$ cat src/rtl/twos_comp_to_sign_mag.sv
// rtl/twos_comp_to_sign_mag.sv - bit-serial two's-complement to sign-magnitude decoder
//
// Converts a WIDTH-bit signed value to sign + unsigned magnitude, one bit per
// clock, LSB first. For a negative input the bits are copied up to and including
// the first 1 and the remaining bits are inverted (serial negate). Positive
// inputs pass through unchanged.
//
// Ports:
//   clk        rising-edge clock
//   rst_n      asynchronous active-low reset
//   in_valid   in_data is valid
//   in_ready   block is idle and can accept a value
//   in_data    signed two's-complement input (WIDTH bits)
//   out_valid  result valid, held until out_ready
//   out_ready  downstream accepts the result
//   out_sign   1 = negative
//   out_mag    unsigned magnitude |in_data| (WIDTH bits)
//   out_zero   1 when out_mag == 0

module twos_comp_to_sign_mag #(
    parameter int WIDTH = 8
) (
    input  logic             clk,
    input  logic             rst_n,
    input  logic             in_valid,
    output logic             in_ready,
    input  logic [WIDTH-1:0] in_data,
    output logic             out_valid,
    input  logic             out_ready,
    output logic             out_sign,
    output logic [WIDTH-1:0] out_mag,
    output logic             out_zero
);

    localparam int CW = (WIDTH > 2) ? $clog2(WIDTH) : 1;
    localparam logic [CW-1:0] LAST_CNT = CW'(WIDTH - 1);

    typedef enum logic [1:0] {
        S_IDLE = 2'd0,
        S_CONV = 2'd1,
        S_DONE = 2'd2
    } state_t;

    state_t           r_state;
    state_t           w_next_state;
    logic [WIDTH-1:0] r_sreg;
    logic [WIDTH-1:0] r_mag;
    logic [CW-1:0]    r_cnt;
    logic             r_sign;
    logic             r_seen_one;
    logic             r_out_sign;
    logic             r_zero;

    logic             w_bit;
    logic             w_res_bit;
    logic             w_last;
    logic [WIDTH-1:0] w_mag_next;

    // Serial negate: once a 1 has passed through, every later bit is inverted.
    assign w_bit      = r_sreg[0];
    assign w_res_bit  = (r_sign & r_seen_one) ? ~w_bit : w_bit;
    assign w_mag_next = {w_res_bit, r_mag[WIDTH-1:1]};
    assign w_last     = (r_cnt == LAST_CNT);

    always_comb begin
        w_next_state = r_state;
        case (r_state)
            S_IDLE: if (in_valid)  w_next_state = S_CONV;
            S_CONV: if (w_last)    w_next_state = S_DONE;
            S_DONE: if (out_ready) w_next_state = S_IDLE;
            default:               w_next_state = S_IDLE;
        endcase
    end

    always_ff @(posedge clk or negedge rst_n) begin
        if (!rst_n) begin
            r_state    <= S_IDLE;
            r_sreg     <= '0;
            r_mag      <= '0;
            r_cnt      <= '0;
            r_sign     <= 1'b0;
            r_seen_one <= 1'b0;
            r_out_sign <= 1'b0;
            r_zero     <= 1'b1;
        end else begin
            r_state <= w_next_state;
            case (r_state)
                S_IDLE: begin
                    if (in_valid) begin
                        r_sreg     <= in_data;
                        r_sign     <= in_data[WIDTH-1];
                        r_cnt      <= '0;
                        r_seen_one <= 1'b0;
                    end
                end
                S_CONV: begin
                    r_sreg     <= r_sreg >> 1;
                    r_mag      <= w_mag_next;
                    r_seen_one <= r_seen_one | w_bit;
                    r_cnt      <= r_cnt + CW'(1);
                    // Sign and zero flag are published together with the final
                    // magnitude bit so all outputs settle on the same edge.
                    if (w_last) begin
                        r_out_sign <= r_sign;
                        r_zero     <= (w_mag_next == '0);
                    end
                end
                default: ;
            endcase
        end
    end

    assign in_ready  = (r_state == S_IDLE);
    assign out_valid = (r_state == S_DONE);
    assign out_sign  = r_out_sign;
    assign out_mag   = r_mag;
    assign out_zero  = r_zero;

endmodule

$ cat config.mk
export PLATFORM = asap7
export DESIGN_NAME = twos_comp_to_sign_mag
export DESIGN_NICKNAME = d
export VERILOG_FILES = /design/src/rtl/twos_comp_to_sign_mag.sv
export SDC_FILE = /design/constraint.sdc
export NUM_CORES = 1
export LEC_CHECK = 0
export BUFFER_PORTS_ARGS = -buffer_cell BUFx2_ASAP7_75t_R
export CORE_ASPECT_RATIO = 0.5
export CORE_MARGIN = 1.2
export CORE_UTILIZATION = 50
export CORNER = WC
export CTS_CLUSTER_DIAMETER = 20
export DETAILED_ROUTE_END_ITERATION = 12
export GPL_ROUTABILITY_DRIVEN = 0
export PLACE_DENSITY = 0.76
export SLEW_MARGIN = 0
export SYNTH_ARGS = -nofsm -noshare
export SYNTH_HDL_FRONTEND = slang
export SYNTH_SLANG_ARGS = --single-unit
$ cat constraint.sdc
# times in ps, capacitances in fF
create_clock -name clk -period 290 [get_ports clk]
set_clock_uncertainty 20 [all_clocks]
set_input_delay 14.5 -clock clk [delete_from_list [all_inputs] [get_ports clk]]
set_output_delay 14.5 -clock clk [all_outputs]
set_load 3 [all_outputs]
# After elaboration in Yosys (flattened, before gate mapping)
# Index checks and enable logic that the tools add are counted.
[classes]
n_addsub = 1
n_eq_ne = 6
n_mux = 11
bitwise = 3
reduce_logical = 7
[ops]
columns = ["op", "count"]
rows = [
  ["8-bit case mux with 2 select lines", 1],
  ["8-bit zero test", 1],
  ["8-bit two-way mux", 1],
  ["2-bit two-way mux", 3],
  ["2-bit case mux with 3 select lines", 1],
  ["3-bit case mux with 2 select lines", 1],
  ["2-bit AND reduction", 3],
  ["2-bit != test (second input constant)", 2],
  ["3-bit by 1-bit adder with 3-bit output (second input constant)", 1],
  ["3-bit == test (second input constant)", 1],
  ["3-bit two-way mux", 1],
  ["3-bit AND reduction", 1],
  ["2-bit by 1-bit == test with 1-bit output (second input constant)", 1],
  ["2-bit == test (second input constant)", 1],
  ["2-bit zero test", 1],
  ["1-bit two-way mux", 2],
  ["2-bit by 1-bit != test with 1-bit output (second input constant)", 1],
  ["1-bit case mux with 2 select lines", 1],
  ["2-bit nonzero test", 1],
  ["1-bit bitwise AND", 1],
  ["1-bit NOT", 1],
  ["1-bit OR", 1],
]
[word_totals]
regBits = 25
in_bits = 12
elab_cells = 36

# Longest topological paths before layout
# Gate-level depths: netlist of the first run.
[depth]
ltp_word = 3
mapped_depth = 5
ltp_nobuf = 4

# Least setup slack after synthesis of the first run
# No wires, ideal clock.
[synth_path]
path_kind = "reg2reg"
from = "register r_state[1]"
to = "register r_sreg[4]"
t_arrival_ps = 272.7
required_ps = 232.9
path_slack_ps = -39.8
path_stages_with_launch = 6
synth_period_minus_slack_ps = 329.8
cell_sequence = "DFFASRHQNx1 BUFx6f AND2x4 BUFx6f OA211x2 AOI21x1"
[synth_between]
elab_chain_len = 3
word_cells_on_any_way = 6
classes_between = "2 x eq/ne; 1 x mux; 3 x reduce/logical"
[synth_rtl]
columns = ["item", "line", "text"]
rows = [
  ["from (decl)", "44", "state_t r_state;"],
  ["from (signal assigned)", "86", "r_state <= w_next_state;"],
  ["2-bit by 1-bit == test with 1-bit output / 2-bit zero test (equally long branches)", "87", "case (r_state)"],
  ["2-bit nonzero test (no source line) / 2-bit != test (equally long branches)", "n/a", ""],
  ["2-bit AND reduction (no source line)", "n/a", ""],
  ["to (signal assigned)", "90", "r_sreg <= in_data;"],
  ["to (signal assigned)", "97", "r_sreg <= r_sreg >> 1;"],
  ["to (decl)", "46", "logic [WIDTH-1:0] r_sreg;"],
]
# Several ways; a longest one is shown, not always the timed one.
# A chain may end at the register's enable or synchronous reset.

# Worst setup path in the final report of the first run
[layout_path]
from = "register r_state[0]"
to = "output port in_ready"
[layout_between]
elab_chain_len = 1
[layout_rtl]
columns = ["item", "line", "text"]
rows = [
  ["2-bit zero test", "113", "assign in_ready = (r_state == S_IDLE);"],
  ["to (decl)", "26", "output logic in_ready,"],
]
# Every way passes these cells.

==> impl_summary.log, run 1 <==
[metrics] violations in the final reports: setup timing
[metrics] count of state elements after synthesis: 25
[metrics] static leakage power: approximately 310 nW
[metrics] mean area per synthesized cell: roughly 0.14 sq um
[metrics] ports placed on the boundary: 24
[metrics] GRT busiest layer: M2
[metrics] number of maximum-capacitance violations: 0
[metrics] fill cell total of the finished layout: roughly 150
[metrics] worst setup slack after layout: -59.3 ps
[metrics] dominant cell type by area after synthesis: DFFASRHQNx1_ASAP7_75t_R
[metrics] list of most frequent post-synthesis cells: 25 x DFFASRHQNx1_ASAP7_75t_R, 23 x INVx1_ASAP7_75t_R, 13 x OR3x1_ASAP7_75t_R, 12 x OA21x2_ASAP7_75t_R
[metrics] Antenna Violating Nets Remaining: 0
[metrics] Max Freq: about 2900 MHz
[metrics] sequential share of the synthesized area: roughly half
[metrics] setup-violating endpoint count in the final report: 28
[metrics] number of global-route vias before repair: 1506
[metrics] critical path startpoint category: register
[metrics] Power Density: 20300 nW/um^2
[metrics] width of the die: between 10 and 15 um
[metrics] DIE AREA: roughly 74 sq um
[metrics] Final Hold Vio Count: 0
[metrics] total area of multi-input combinational cells: 7.48 sq um
[metrics] number of search-and-repair iterations in the first detailed-routing pass: 3
[metrics] CTS tree: built
[metrics] area inside the core boundary: 34.8 sq um
[metrics] minimum period implied by the final worst setup slack: around 350 ps
[metrics] initial standard-cell utilization of the core: a little over half
[metrics] fraction of layout cells with a size suffix above 1: a little over half
[metrics] maximum number of pins on one net before global-route repair: 26
[metrics] mean number of vias per cell: approximately 6
[metrics] outcome: complete, but fails checks
[metrics] fin util: roughly 80%
[metrics] maximum ir drop on the vdd rail: roughly 5600 uV
[metrics] data arrival time of the critical path: 315 ps
[metrics] actual slew at the worst max-slew pin: 170 ps
[metrics] Netlist Area Pre-Place: 18.8 sq um
[metrics] period utilization: 120%
[metrics] wire length per cell after detailed routing: between 1.5 and 2 um
[metrics] CTS buffer count: 3
[metrics] Sinks on Clock Net: 25
[metrics] M3 track demand over resource in global routing: roughly 15%
[metrics] path class of the lowest-slack min-delay path: in2async
[metrics] total power draw: about 570 uW
[metrics] M4 usage: under 10%
[metrics] cell types occupying the most area after synthesis: DFFASRHQNx1_ASAP7_75t_R 51%, OA21x2_ASAP7_75t_R 6.5%, OR3x1_ASAP7_75t_R 6.1%
[metrics] DRC viols: 0
[metrics] data required time at the worst endpoint: roughly 260 ps
[metrics] routing usage on M2: 16.3%
[metrics] fraction of registers with async set/reset: 100%
[metrics] Yosys Warn Count: 1
[metrics] wire length of the first global-routing pass: around 700 um
[metrics] Worst Setup Path Type: reg2out
[metrics] Crit Path Max Fanout: 6
[metrics] number of port buffers: 23
[metrics] worst hold slack across all endpoints: about 2.4 ps
[metrics] clock insertion delay at the later pin of the skew report: 76 ps
[metrics] synthesis-to-finish area growth: 49.0%
[metrics] NumNets Final: 254
[metrics] Seq. cell area: roughly 9.5 sq um
[metrics] Final Routed Wirelength: 439 um
[metrics] prevailing post-synth register cell: DFFASRHQNx1_ASAP7_75t_R
[metrics] setup repair after global routing missed its margin: yes
[metrics] GR Overflow Total: 0
[metrics] clock-pin slew on the worst setup and hold paths: around 65 ps
[metrics] H-tree depth: 1
[metrics] vertical extent of the die: between 6 and 7 um
[metrics] most common cell in the netlist: DFFASRHQNx1_ASAP7_75t_R
[metrics] cell row count: 15
[metrics] area share of the largest cell type after synthesis: about half
[metrics] Slew HR: a little under half
[metrics] half-perimeter wire length after placement: between 200 and 300 um
[metrics] Total Routing Usage GR: about 7.5%
[metrics] synth unique cells: 25
[metrics] Synth Instances: around 130
[metrics] Clock Root Buffer: BUFx2_ASAP7_75t_R
[metrics] Antenna diodes: 0
[metrics] CP endpoint kind: primary output
[metrics] Clock Path Buffers: 2
[metrics] total number of vias: 1600
[metrics] max-slew violation count: 0
[metrics] violation count after the first detailed-route iteration: approximately 60
[metal layers]
| metal | share of wire (%) | up-vias | wire (um) |
|---|---|---|---|
| M1 | - | 628 | - |
| M2 | 37 | 857 | 161 |
| M3 | 50 | 99 | 219 |
| M4 | 8.7 | 16 | 38 |
| M5 | 4.3 | 0 | 19 |
| M6 | 0 | 0 | 0 |
| M7 | 0 | - | 0 |
[stage by stage]
step / TNS, ps / instances / setup slack [ps] / cell area, sq um
5_1_grt: -1262 / 271 / -69.0 / 27.9
4_1_cts: -1104 / 267 / -61.1 / 27.3
6_report: -1045 / 271 / -59.3 / 27.9
3_5_place_dp: -763 / 226 / -46.8 / 23.5
2_1_floorplan: -350 / 155 / -39.5 / 20.0
3_3_place_gp: -688 / 226 / -39.3 / 23.5
[state kept, by name (all words and copies together) (netlist names)]
signal and flops:
out_mag 8, r_sreg 8, r_cnt 3, r_state 2, out_sign 1, out_zero 1, r_seen_one 1, r_sign 1
[path summary, 6_finish.rpt]
kind | from | endpoint | slack, ps | cells after the start
max in group asynchronous | rst_n | out_zero$_DFFE_PN1P_ | 162 | 4
hold / removal | rst_n | out_sign$_DFFE_PN0P_ | 2 | 4
hold reg to reg | r_sreg[6]$_DFFE_PN0P_ | r_sreg[6]$_DFFE_PN0P_ | 65 | 1
setup / recovery | r_state[0]$_DFFE_PN0P_ | in_ready | -59 | 3
setup reg to reg | r_state[0]$_DFFE_PN0P_ | r_sreg[5]$_DFFE_PN0P_ | -59 | 4
min in group clk | out_ready | r_state[1]$_DFFE_PN0P_ | 12 | 6
[area by class of cell]
class | instances | area share [%]
flip-flops and latches | 25 | 33.9
multi-input cells | 73 | 26.8
repair buffers | 89 | 26.8
well taps | 30 | 3.13
inverters | 25 | 4.44
tie cells | 25 | 3.91
clock buffers | 4 | 1.04
[placed cells by master (no fill, tap or decap), types with 2 or more instances in the layout]
cell                     synthesis  final
AO21x1_ASAP7_75t_R               6      6
AO32x1_ASAP7_75t_R               2      2
INVx1_ASAP7_75t_R               23     18
OR3x1_ASAP7_75t_R               13     13
OA211x2_ASAP7_75t_R              6      6
DFFASRHQNx1_ASAP7_75t_R         25     25
OA21x2_ASAP7_75t_R              12     12
BUFx3_ASAP7_75t_R                3     15
BUFx2_ASAP7_75t_R                2     67
AND3x1_ASAP7_75t_R               4      3
AND2x4_ASAP7_75t_R               1      3
TIEHIx1_ASAP7_75t_R              1     25
AOI21x1_ASAP7_75t_R              6      6
AND2x2_ASAP7_75t_R               3      2
OR4x1_ASAP7_75t_R                2      2
OAI21x1_ASAP7_75t_R              4      4
INVx2_ASAP7_75t_R                2      5
NOR2x1_ASAP7_75t_R               4      4
BUFx6f_ASAP7_75t_R               3     10
OR2x2_ASAP7_75t_R                2      2
NAND2x1_ASAP7_75t_R              3      3
[worst max-delay path: stages (launching register included)]
cell	delay [ps]
DFFASRHQNx1_ASAP7_75t_R	127
BUFx3_ASAP7_75t_R	51
AND2x4_ASAP7_75t_R	33
BUFx6f_ASAP7_75t_R	26
[timing repair]
item / in CTS / in global routing
endpoints found under the hold margin: 38 / 0
hold buffers: 25 / 0
gates cloned: 1 / 1
setup buffers: 11 / 4
pin swaps: 12 / 8
gates resized for setup: 26 / 20
setup endpoints to repair: 30 / 34
[power breakdown]
group / switching [mW] / internal, mW / total (mW) / leakage, nW
logic: 0.158 / 0.208 / 0.366 / 246
registers: 0.0267 / 0.139 / 0.165 / 61.3
clock network: 0.0240 / 0.0110 / 0.0350 / 3.77
[cells by family (layout without fill, tap and decap cells)]
group | count (synthesis) | after routing | share of synthesized area [%]
AOI/OAI and AO/OA | 37 | 37 | 21.3
and+or+nand+nor | 34 | 35 | 16.6
buffers and inverters | 33 | 118 | 10.5
DFF | 25 | 25 | 50.5
other | 1 | 25 | 0.233
xor gates and xnor gates | 1 | 1 | 0.855
Note: power is estimated with default switching activity, not from simulation.
==> inputs of run 2 (changes only) <==
--- a/config.mk
+++ b/config.mk
@@ -5,15 +5,16 @@
 export SDC_FILE = /design/constraint.sdc
 export NUM_CORES = 1
 export LEC_CHECK = 0
+export ABC_AREA = 0
 export BUFFER_PORTS_ARGS = -buffer_cell BUFx2_ASAP7_75t_R
 export CORE_ASPECT_RATIO = 0.5
 export CORE_MARGIN = 1.2
-export CORE_UTILIZATION = 50
+export CORE_UTILIZATION = 45
 export CORNER = WC
 export CTS_CLUSTER_DIAMETER = 20
 export DETAILED_ROUTE_END_ITERATION = 12
 export GPL_ROUTABILITY_DRIVEN = 0
-export PLACE_DENSITY = 0.76
+export PLACE_DENSITY = 0.7
 export SLEW_MARGIN = 0
 export SYNTH_ARGS = -nofsm -noshare
 export SYNTH_HDL_FRONTEND = slang
==> run 2 against run 1 <==
Effect of this change: via count grew 0.31%; setup slack lost 1.6 ps; global-route usage shrank 1.3 points; the run still ends with setup timing unresolved; largest power group unchanged; maximum frequency shrank 0.45%; final area grew 0.99%; largest cell class unchanged; critical path type is now reg2reg; hold slack gained 2.2 ps; non-clock buffer count is the same; first-iteration DRC count shrank 31%.
==> impl_summary.log, run 2 (synthesized netlist as in run 1, its figures left out) <==
[metrics] max-slew violation count: 0 (unchanged)
[metrics] CTS tree: built (unchanged)
[metrics] period utilization: 121% (was 120%)
[metrics] wire length per cell after detailed routing: 1.47 um (was 1.62 um)
[metrics] Antenna diodes: 0 (unchanged)
[metrics] clock-pin slew on the worst setup and hold paths: 69 ps (was 65 ps)
[metrics] GR Overflow Total: 0 (unchanged)
[metrics] minimum period implied by the final worst setup slack: 351 ps (was 349 ps)
[metrics] Psw: 207 uW (was 209 uW)
[metrics] area inside the core boundary: 39.2 sq um (was 34.8 sq um)
[metrics] ports placed on the boundary: 24 (unchanged)
[metrics] post-route cell area: 28.2 sq um (was 27.9 sq um)
[metrics] data arrival time of the critical path: 386 ps (was 315 ps)
[metrics] Max Freq: 2850 MHz (was 2860 MHz)
[metrics] fraction of layout cells with a size suffix above 1: 52.3% (was 53.1%)
[metrics] Final Routed Wirelength: 402 um (was 439 um)
[metrics] worst hold endpoint: r_seen_one$_DFFE_PN0P_
[metrics] synthesis-to-finish area growth: 50.5% (was 49.0%)
[metrics] reg2reg setup slack: -61 ps (was -59 ps)
[metrics] cell area after placement: 23.3 sq um (was 23.5 sq um)
[metrics] Clock Path Buffers: 2 (unchanged)
[metrics] static leakage power: 311 nW (about the same)
[metrics] path class of the lowest-slack min-delay path: in2reg (was in2async)
[metrics] data required time at the worst endpoint: 325 ps (was 256 ps)
[metrics] number of port buffers: 23 (unchanged)
[metrics] Final Hold Vio Count: 0 (unchanged)
[metrics] total number of vias: 1605 (was 1600)
[metrics] setup-violating endpoint count in the final report: 27 (was 28)
[metrics] maximum number of pins on one net before global-route repair: 26 (unchanged)
[metrics] hold_sp: in_valid
[metrics] Worst Setup Path Type: reg2reg (was reg2out)
[metrics] logic gate share of total power: 64.1% (was 64.6%)
[metrics] number of global-route vias before repair: 1509 (was 1506)
[metrics] Worst R2R Path Depth: 5 (was 4)
[metrics] half-perimeter wire length after placement: 266 um (was 274 um)
[metrics] Crit Path Max Fanout: 7 (was 6)
[metrics] number of maximum-capacitance violations: 0 (unchanged)
[metrics] worst hold slack across all endpoints: 4.65 ps (was 2.45 ps)
[metrics] cell row count: 16 (was 15)
[metrics] violation count after the first detailed-route iteration: 41 (was 59)
[metrics] NumNets Final: 254 (unchanged)
[metrics] leading cell types in the layout, fill and taps excluded: 69 x BUFx2_ASAP7_75t_R, 25 x DFFASRHQNx1_ASAP7_75t_R, 25 x TIEHIx1_ASAP7_75t_R (was 67 x BUFx2_ASAP7_75t_R, 25 x DFFASRHQNx1_ASAP7_75t_R, 25 x TIEHIx1_ASAP7_75t_R)
[metrics] clock insertion delay at the later pin of the skew report: 76 ps (about the same)
[metrics] DIE AREA: 80.3 sq um (was 74.4 sq um)
[metrics] worst flop-to-flop path endpoint: r_sreg[4]$_DFFE_PN0P_ (was r_sreg[5]$_DFFE_PN0P_)
[metrics] violations in the final reports: setup timing (unchanged)
[metrics] CP endpoint kind: register (was primary output)
[metrics] setup repair after global routing missed its margin: yes (unchanged)
[metrics] H-tree depth: 1 (unchanged)
[metrics] maximum ir drop on the vdd rail: 5900 uV (was 5630 uV)
[metrics] vertical extent of the die: 6.96 um (was 6.73 um)
[metrics] initial standard-cell utilization of the core: 47.8% (was 53.9%)
[metrics] DRC viols: 0 (unchanged)
[metrics] wire length of the first global-routing pass: 658 um (was 697 um)
[metrics] worst reg2reg startpoint: r_state[0]$_DFFE_PN0P_ (unchanged)
[metrics] mean number of vias per cell: 5.88 (was 5.90)
[metrics] switch share: 35.5% (was 36.9%)
[metrics] worst setup slack after layout: -60.9 ps (was -59.3 ps)
[metrics] Slew HR: 45.2% (was 46.8%)
[metrics] Total Routing Usage GR: 6.23% (was 7.50%)
[metrics] CTS buffer count: 3 (unchanged)
[metrics] most common cell after layout, fill and taps aside: BUFx2_ASAP7_75t_R (unchanged)
[metrics] width of the die: 11.5 um (was 11.1 um)
[metrics] Sinks on Clock Net: 25 (unchanged)
[metrics] depth of the worst hold-timing path: 5
[metrics] power share of the clock group: 7.6% (was 6.2%)
[metrics] outcome: complete, but fails checks (unchanged)
[metrics] Antenna Violating Nets Remaining: 0 (unchanged)
[metrics] cell-internal power: 376 uW (was 357 uW)
[metrics] sequential cell fraction of total power: 28.2% (was 29.2%)
[metrics] critical path startpoint category: register (unchanged)
[metrics] Clock Root Buffer: BUFx2_ASAP7_75t_R (unchanged)
[metrics] actual slew at the worst max-slew pin: 175 ps (was 170 ps)
[metrics] Power Density: 20700 nW/um^2 (was 20300 nW/um^2)
[metrics] number of search-and-repair iterations in the first detailed-routing pass: 3 (unchanged)
==> run 2: cell types whose count changed in the layout (fill, tap and decap cells not counted), moves of 2 or more <==
cell,before,now
BUFx3_ASAP7_75t_R,15,10
BUFx6f_ASAP7_75t_R,10,13
BUFx2_ASAP7_75t_R,67,69
INVx2_ASAP7_75t_R,5,3
==> run 2: cell type report <==
class	instances	area [sq um]
Multi-Input combinational cell	73	7.46
Tie cell	25	1.09
Fill cell	226	11.0
Inverter	25	1.24
Clock buffer	4	0.423
Tap cell	32	0.933
Timing Repair Buffer	89	7.58
Sequential cell	25	9.48
==> run 2: worst max path at each step <==
stage	start	end	slack [ps]	cells past startpoint
CTS	r_state[0]$_DFFE_PN0P_	r_sreg[5]$_DFFE_PN0P_	-61	5
global placement	r_state[0]$_DFFE_PN0P_	r_sreg[4]$_DFFE_PN0P_	-41	4
finish	r_state[0]$_DFFE_PN0P_	r_sreg[4]$_DFFE_PN0P_	-61	5
detailed placement	r_state[0]$_DFFE_PN0P_	r_sreg[6]$_DFFE_PN0P_	-47	4
global route	r_state[0]$_DFFE_PN0P_	r_sreg[5]$_DFFE_PN0P_	-68	5
floorplan	r_state[1]$_DFFE_PN0P_	r_sreg[4]$_DFFE_PN0P_	-40	5
==> run 2: metrics by stage <==
stage	utilization (%)	setup WS, ps	power (mW)	TNS (ps)	std cells
final	72.0	-60.9	0.583	-1144	273
after CTS	68.6	-61.2	0.547	-1059	262
after detailed placement	59.5	-47.2	0.463	-626	222
after global placement	59.5	-41.2	0.459	-530	222
after floorplan	-	-39.5	0.400	-350	155
after global routing	72.0	-68.1	0.606	-1356	273
==> run 2: power groups by stage <==
stage                     Combinational [mW]  Sequential [mW]  Clock [mW]
after floorplan                        0.234            0.166           0
after global placement                 0.293            0.166           0
after detailed placement               0.296            0.166           0
after CTS                              0.337            0.165      0.0450
after global routing                   0.391            0.167      0.0474
final                                  0.374            0.165      0.0446
==> run 2: metal layers <==
layer	GRT usage (%)	wire length [um]
M7	0	0
M6	0	0
M5	2.06	12
M4	2.02	31
M3	12.5	202
M2	13.8	155
==> run 2: repair_timing <==
item / 4_1_cts / 5_1_grt
endpoints found under the hold margin: 39 / 0
cloned: 1 / 0
pin swaps: 9 / 8
gates resized for setup: 23 / 16
setup buffers: 12 / 13
hold buffers: 24 / 0
endpoints found under the setup margin: 33 / 36
==> run 2: worst max-delay path: stages (launching register included) <==
cell,delay [ps]
DFFASRHQNx1_ASAP7_75t_R,121
BUFx3_ASAP7_75t_R,43
INVx4_ASAP7_75t_R,16
OA21x2_ASAP7_75t_R,48
OA211x2_ASAP7_75t_R,63
AOI21x1_ASAP7_75t_R,20
==> inputs of run 3 (changes only) <==
--- a/config.mk
+++ b/config.mk
@@ -5,7 +5,7 @@
 export SDC_FILE = /design/constraint.sdc
 export NUM_CORES = 1
 export LEC_CHECK = 0
-export ABC_AREA = 0
+export ABC_AREA = 1
 export BUFFER_PORTS_ARGS = -buffer_cell BUFx2_ASAP7_75t_R
 export CORE_ASPECT_RATIO = 0.5
 export CORE_MARGIN = 1.2
@@ -14,7 +14,7 @@
 export CTS_CLUSTER_DIAMETER = 20
 export DETAILED_ROUTE_END_ITERATION = 12
 export GPL_ROUTABILITY_DRIVEN = 0
-export PLACE_DENSITY = 0.7
+export PLACE_DENSITY = 0.65
 export SLEW_MARGIN = 0
 export SYNTH_ARGS = -nofsm -noshare
 export SYNTH_HDL_FRONTEND = slang
==> constraint.sdc (replaced) <==
# times in ps, capacitances in fF
create_clock -name clk -period 360 [get_ports clk]
set_clock_uncertainty 20 [all_clocks]
set_input_delay 18 -clock clk [delete_from_list [all_inputs] [get_ports clk]]
set_output_delay 18 -clock clk [all_outputs]
set_load 3 [all_outputs]
==> run 3 against run 2 <==
Effect of this change: the flow now finishes without violations; critical path depth fell by 2; combinational power fell by 51%; sequential share of layout area grew 4.8 points; total power fell by 41%; highest routed layer unchanged; register-to-register slack improved by 76 ps; final area down 13%; clock power is 36% lower; cell count is 12% lower; count of clock-buffer cells in the layout is 1 lower; die area is 1.2% lower; synthesized cell count is 4.6% lower.
==> impl_summary.log, run 3 <==
[metrics] list of most frequent post-synthesis cells: 25 x DFFASRHQNx1_ASAP7_75t_R, 22 x NOR2x1_ASAP7_75t_R, 17 x AO21x1_ASAP7_75t_R, 13 x INVx1_ASAP7_75t_R, 10 x AND2x2_ASAP7_75t_R (was 25 x DFFASRHQNx1_ASAP7_75t_R, 23 x INVx1_ASAP7_75t_R, 13 x OR3x1_ASAP7_75t_R, 12 x OA21x2_ASAP7_75t_R)
[metrics] CTS tree: built (unchanged)
[metrics] static leakage power: 231 nW (was 311 nW)
[metrics] outcome: completed (was complete, but fails checks)
[metrics] setup-violating endpoint count in the final report: 0 (was 27)
[metrics] cell types occupying the most area after synthesis: DFFASRHQNx1_ASAP7_75t_R 51%, NOR2x1_ASAP7_75t_R 10%, AO21x1_ASAP7_75t_R 8.1% (was DFFASRHQNx1_ASAP7_75t_R 51%, OA21x2_ASAP7_75t_R 6.5%, OR3x1_ASAP7_75t_R 6.1%)
[metrics] H-tree depth: 1 (unchanged)
[metrics] data arrival time of the critical path: 311 ps (was 386 ps)
[metrics] Crit Path Max Fanout: 4 (was 7)
[metrics] max-slew violation count: 0 (unchanged)
[metrics] fraction of registers with async set/reset: 100% (unchanged)
[metrics] CTS buffer count: 3 (unchanged)
[metrics] wire length on M2: 134 um (was 155 um)
[metrics] synthesis-to-finish area growth: 33.9% (was 50.5%)
[metrics] path class of the lowest-slack min-delay path: in2async (was in2reg)
[metrics] Psw: 145 uW (was 207 uW)
[metrics] period utilization: ~97%
[metrics] synth unique cells: 22 (was 25)
[metrics] delay contributed by the slowest stage of the critical path: 115 ps (was 121 ps)
[metrics] DIE AREA: 79.3 sq um (was 80.3 sq um)
[metrics] clock insertion delay at the later pin of the skew report: 77 ps (was 76 ps)
[metrics] Antenna Violating Nets Remaining: 0 (unchanged)
[metrics] Netlist Area Pre-Place: 18.4 sq um (was 18.8 sq um)
[metrics] cell mode on critical path: BUFx2_ASAP7_75t_R
[metrics] data required time at the worst endpoint: 322 ps (was 325 ps)
[metrics] GR Overflow Total: 0 (unchanged)
[metrics] number of maximum-capacitance violations: 0 (unchanged)
[metrics] NumNets Final: 220 (was 254)
[metrics] Antenna diodes: 0 (unchanged)
[metrics] logic gate share of total power: 53.7% (was 64.1%)
[metrics] sequential share of the synthesized area: 51.4% (was 50.5%)
[metrics] Yosys Warn Count: 1 (unchanged)
[metrics] slowest CP cell: DFFASRHQNx1_ASAP7_75t_R (unchanged)
[metrics] Sinks on Clock Net: 25 (unchanged)
[metrics] maximum ir drop on the vdd rail: 3780 uV (was 5900 uV)
[metrics] power share of the clock group: 8.3% (was 7.6%)
[metrics] maximum number of pins on one net before global-route repair: 17 (was 26)
[metrics] clock-pin slew on the worst setup and hold paths: 72 ps (was 69 ps)
[metrics] actual slew at the worst max-slew pin: 111 ps (was 175 ps)
[metrics] reg2reg setup slack: 15 ps (was -61 ps)
[metrics] total power draw: 344 uW (was 583 uW)
[metrics] CP endpoint kind: primary output (was register)
[metrics] number of search-and-repair iterations in the first detailed-routing pass: 4 (was 3)
[metrics] initial standard-cell utilization of the core: 47.6% (was 47.8%)
[metrics] violation count after the first detailed-route iteration: 20 (was 41)
[metrics] setup TNS: 0 ps (was -1144 ps)
[metrics] Power Density: 14000 nW/um^2 (was 20700 nW/um^2)
[metrics] area inside the core boundary: 38.7 sq um (was 39.2 sq um)
[metrics] wire length on M3: 166 um (was 202 um)
[metrics] Synth Instances: 125 (was 131)
[metrics] total number of vias: 1347 (was 1605)
[metrics] number of global-route vias before repair: 1343 (was 1509)
[metrics] Detail Route M4 WL: 19 um (was 31 um)
[metrics] sequential cell fraction of total power: 38.0% (was 28.2%)
[metrics] minimum period implied by the final worst setup slack: roughly 350 ps
[metrics] half-perimeter wire length after placement: 228 um (was 266 um)
[metrics] DRC viols: 0 (unchanged)
[metrics] area share of the largest cell type after synthesis: 51.4% (was 50.5%)
[metrics] Final Hold Vio Count: 0 (unchanged)
[metrics] most common cell after layout, fill and taps aside: BUFx2_ASAP7_75t_R (unchanged)
[metrics] Max Freq: between 2000 and 3000 MHz
[metrics] critical path startpoint category: register (unchanged)
[metrics] Slew HR: 65.3% (was 45.2%)
[metrics] mean number of vias per cell: 5.64 (was 5.88)
[metrics] fraction of layout cells with a size suffix above 1: 40.1% (was 52.3%)
[metrics] critical path's top delay family: flip-flops (was compound AO/OA/AOI/OAI gates)
[metrics] count of state elements after synthesis: 25 (unchanged)
[metrics] post-route cell area: 24.7 sq um (was 28.2 sq um)
[metrics] wire length per cell after detailed routing: 1.41 um (was 1.47 um)
[metrics] dominant cell type by area after synthesis: DFFASRHQNx1_ASAP7_75t_R (unchanged)
[metrics] prevailing post-synth register cell: DFFASRHQNx1_ASAP7_75t_R (unchanged)
[metrics] most common cell in the netlist: DFFASRHQNx1_ASAP7_75t_R (unchanged)
[metrics] Clock Root Buffer: BUFx2_ASAP7_75t_R (unchanged)
[metrics] buffers and inverters on the worst path: 2 (unchanged)
[metrics] width of the die: 11.5 um (about the same)
[metrics] Worst Setup Path Type: reg2out (was reg2reg)
[metrics] leading cell types in the layout, fill and taps excluded: 58 x BUFx2_ASAP7_75t_R, 25 x DFFASRHQNx1_ASAP7_75t_R, 25 x TIEHIx1_ASAP7_75t_R (was 69 x BUFx2_ASAP7_75t_R, 25 x DFFASRHQNx1_ASAP7_75t_R, 25 x TIEHIx1_ASAP7_75t_R)
[metrics] cell row count: 16 (unchanged)
[metrics] switch share: 42.1% (was 35.5%)
[metrics] cells along the critical path: BUFx2 > AND2x2 > BUFx2 (was BUFx3 > INVx4 > OA21x2 > OA211x2 > AOI21x1)
[metrics] cell-internal power: 199 uW (was 376 uW)
[metrics] wire length of the first global-routing pass: 567 um (was 658 um)
[metrics] mean area per synthesized cell: 0.147 sq um (was 0.143 sq um)
[metrics] Final Routed Wirelength: 337 um (was 402 um)
[metrics] ports placed on the boundary: 24 (unchanged)
[metrics] cell area after placement: 22.3 sq um (was 23.3 sq um)
[metrics] number of port buffers: 23 (unchanged)
[metrics] Clock Path Buffers: 2 (unchanged)
[metrics] Total Routing Usage GR: 5.43% (was 6.23%)
[metrics] vertical extent of the die: 6.93 um (was 6.96 um)
## run 3: metrics by stage
stage,util (%),hold slack [ps],std cells,setup WS [ps]
floorplan,-,-44.8,149,21.6
finish,63.7,8.40,239,11.3
global placement,57.6,14.5,207,12.7
detailed placement,57.6,15.2,207,12.1
CTS,63.3,8.66,237,7.97
global route,63.7,10.5,239,-0.625
## run 3: worst register-to-register path: cells and delay by family, from the launching register on
family	cells	stage delay [ps]
simple gates	1	32
flops	1	133
compound gates	2	63
buf+inv	2	78
## run 3: final timing paths
kind,from,endpoint,depth (start not counted)
max,r_state[1]$_DFFE_PN0P_,in_ready,3
min,rst_n,out_mag[2]$_DFFE_PN0P_,5
max reg2reg,r_state[0]$_DFFE_PN0P_,r_sreg[2]$_DFFE_PN0P_,5
min reg2reg,r_cnt[2]$_DFFE_PN0P_,r_cnt[2]$_DFFE_PN0P_,1
max in group asynchronous,rst_n,out_zero$_DFFE_PN1P_,5
min in group clk,in_data[6],r_sreg[6]$_DFFE_PN0P_,6
## run 3: logic make-up after synthesis
family	share of synthesized area, %
simple gates	22.1
buf+inv	6.33
xor+xnor	0.870
flops	51.4
other cells	0.237
compound gates	19.1
## run 3: what timing repair did
| item | 4_1_cts | 5_1_grt |
|---|---|---|
| gates resized for setup | 0 | 1 |
| hold buffers | 26 | 0 |
| hold endpoints to repair | 40 | 0 |
| setup endpoints to repair | 0 | 5 |
| setup buffers | 0 | 2 |
## run 3: area by class of cell
class / count / area (sq um)
Fill cell: 233 / 14.0
Tie cell: 25 / 1.09
Timing Repair Buffer: 57 / 4.24
Multi-Input combinational cell: 78 / 7.74
Clock buffer: 3 / 0.219
Tap cell: 32 / 0.933
Inverter: 18 / 0.889
Clock inverter: 1 / 0.0875
Sequential cell: 25 / 9.48
## run 3: per-layer routing
metal / global-route usage [%] / vias to the layer above / share of wire (%)
M7: 0 / - / 0
M6: 0 / 0 / 0
M5: 2.12 / 0 / 4.7
M4: 1.89 / 16 / 5.6
M3: 11.0 / 62 / 49
M2: 11.4 / 740 / 40
M1: - / 529 / -
## run 3: power by group through the flow
stage / sequential [mW] / clock (mW) / combinational, mW
3_3_place_gp: 0.133 / 0 / 0.174
6_report: 0.131 / 0.0286 / 0.185
3_5_place_dp: 0.133 / 0 / 0.176
2_1_floorplan: 0.131 / 0 / 0.144
4_1_cts: 0.131 / 0.0293 / 0.182
5_1_grt: 0.133 / 0.0308 / 0.196
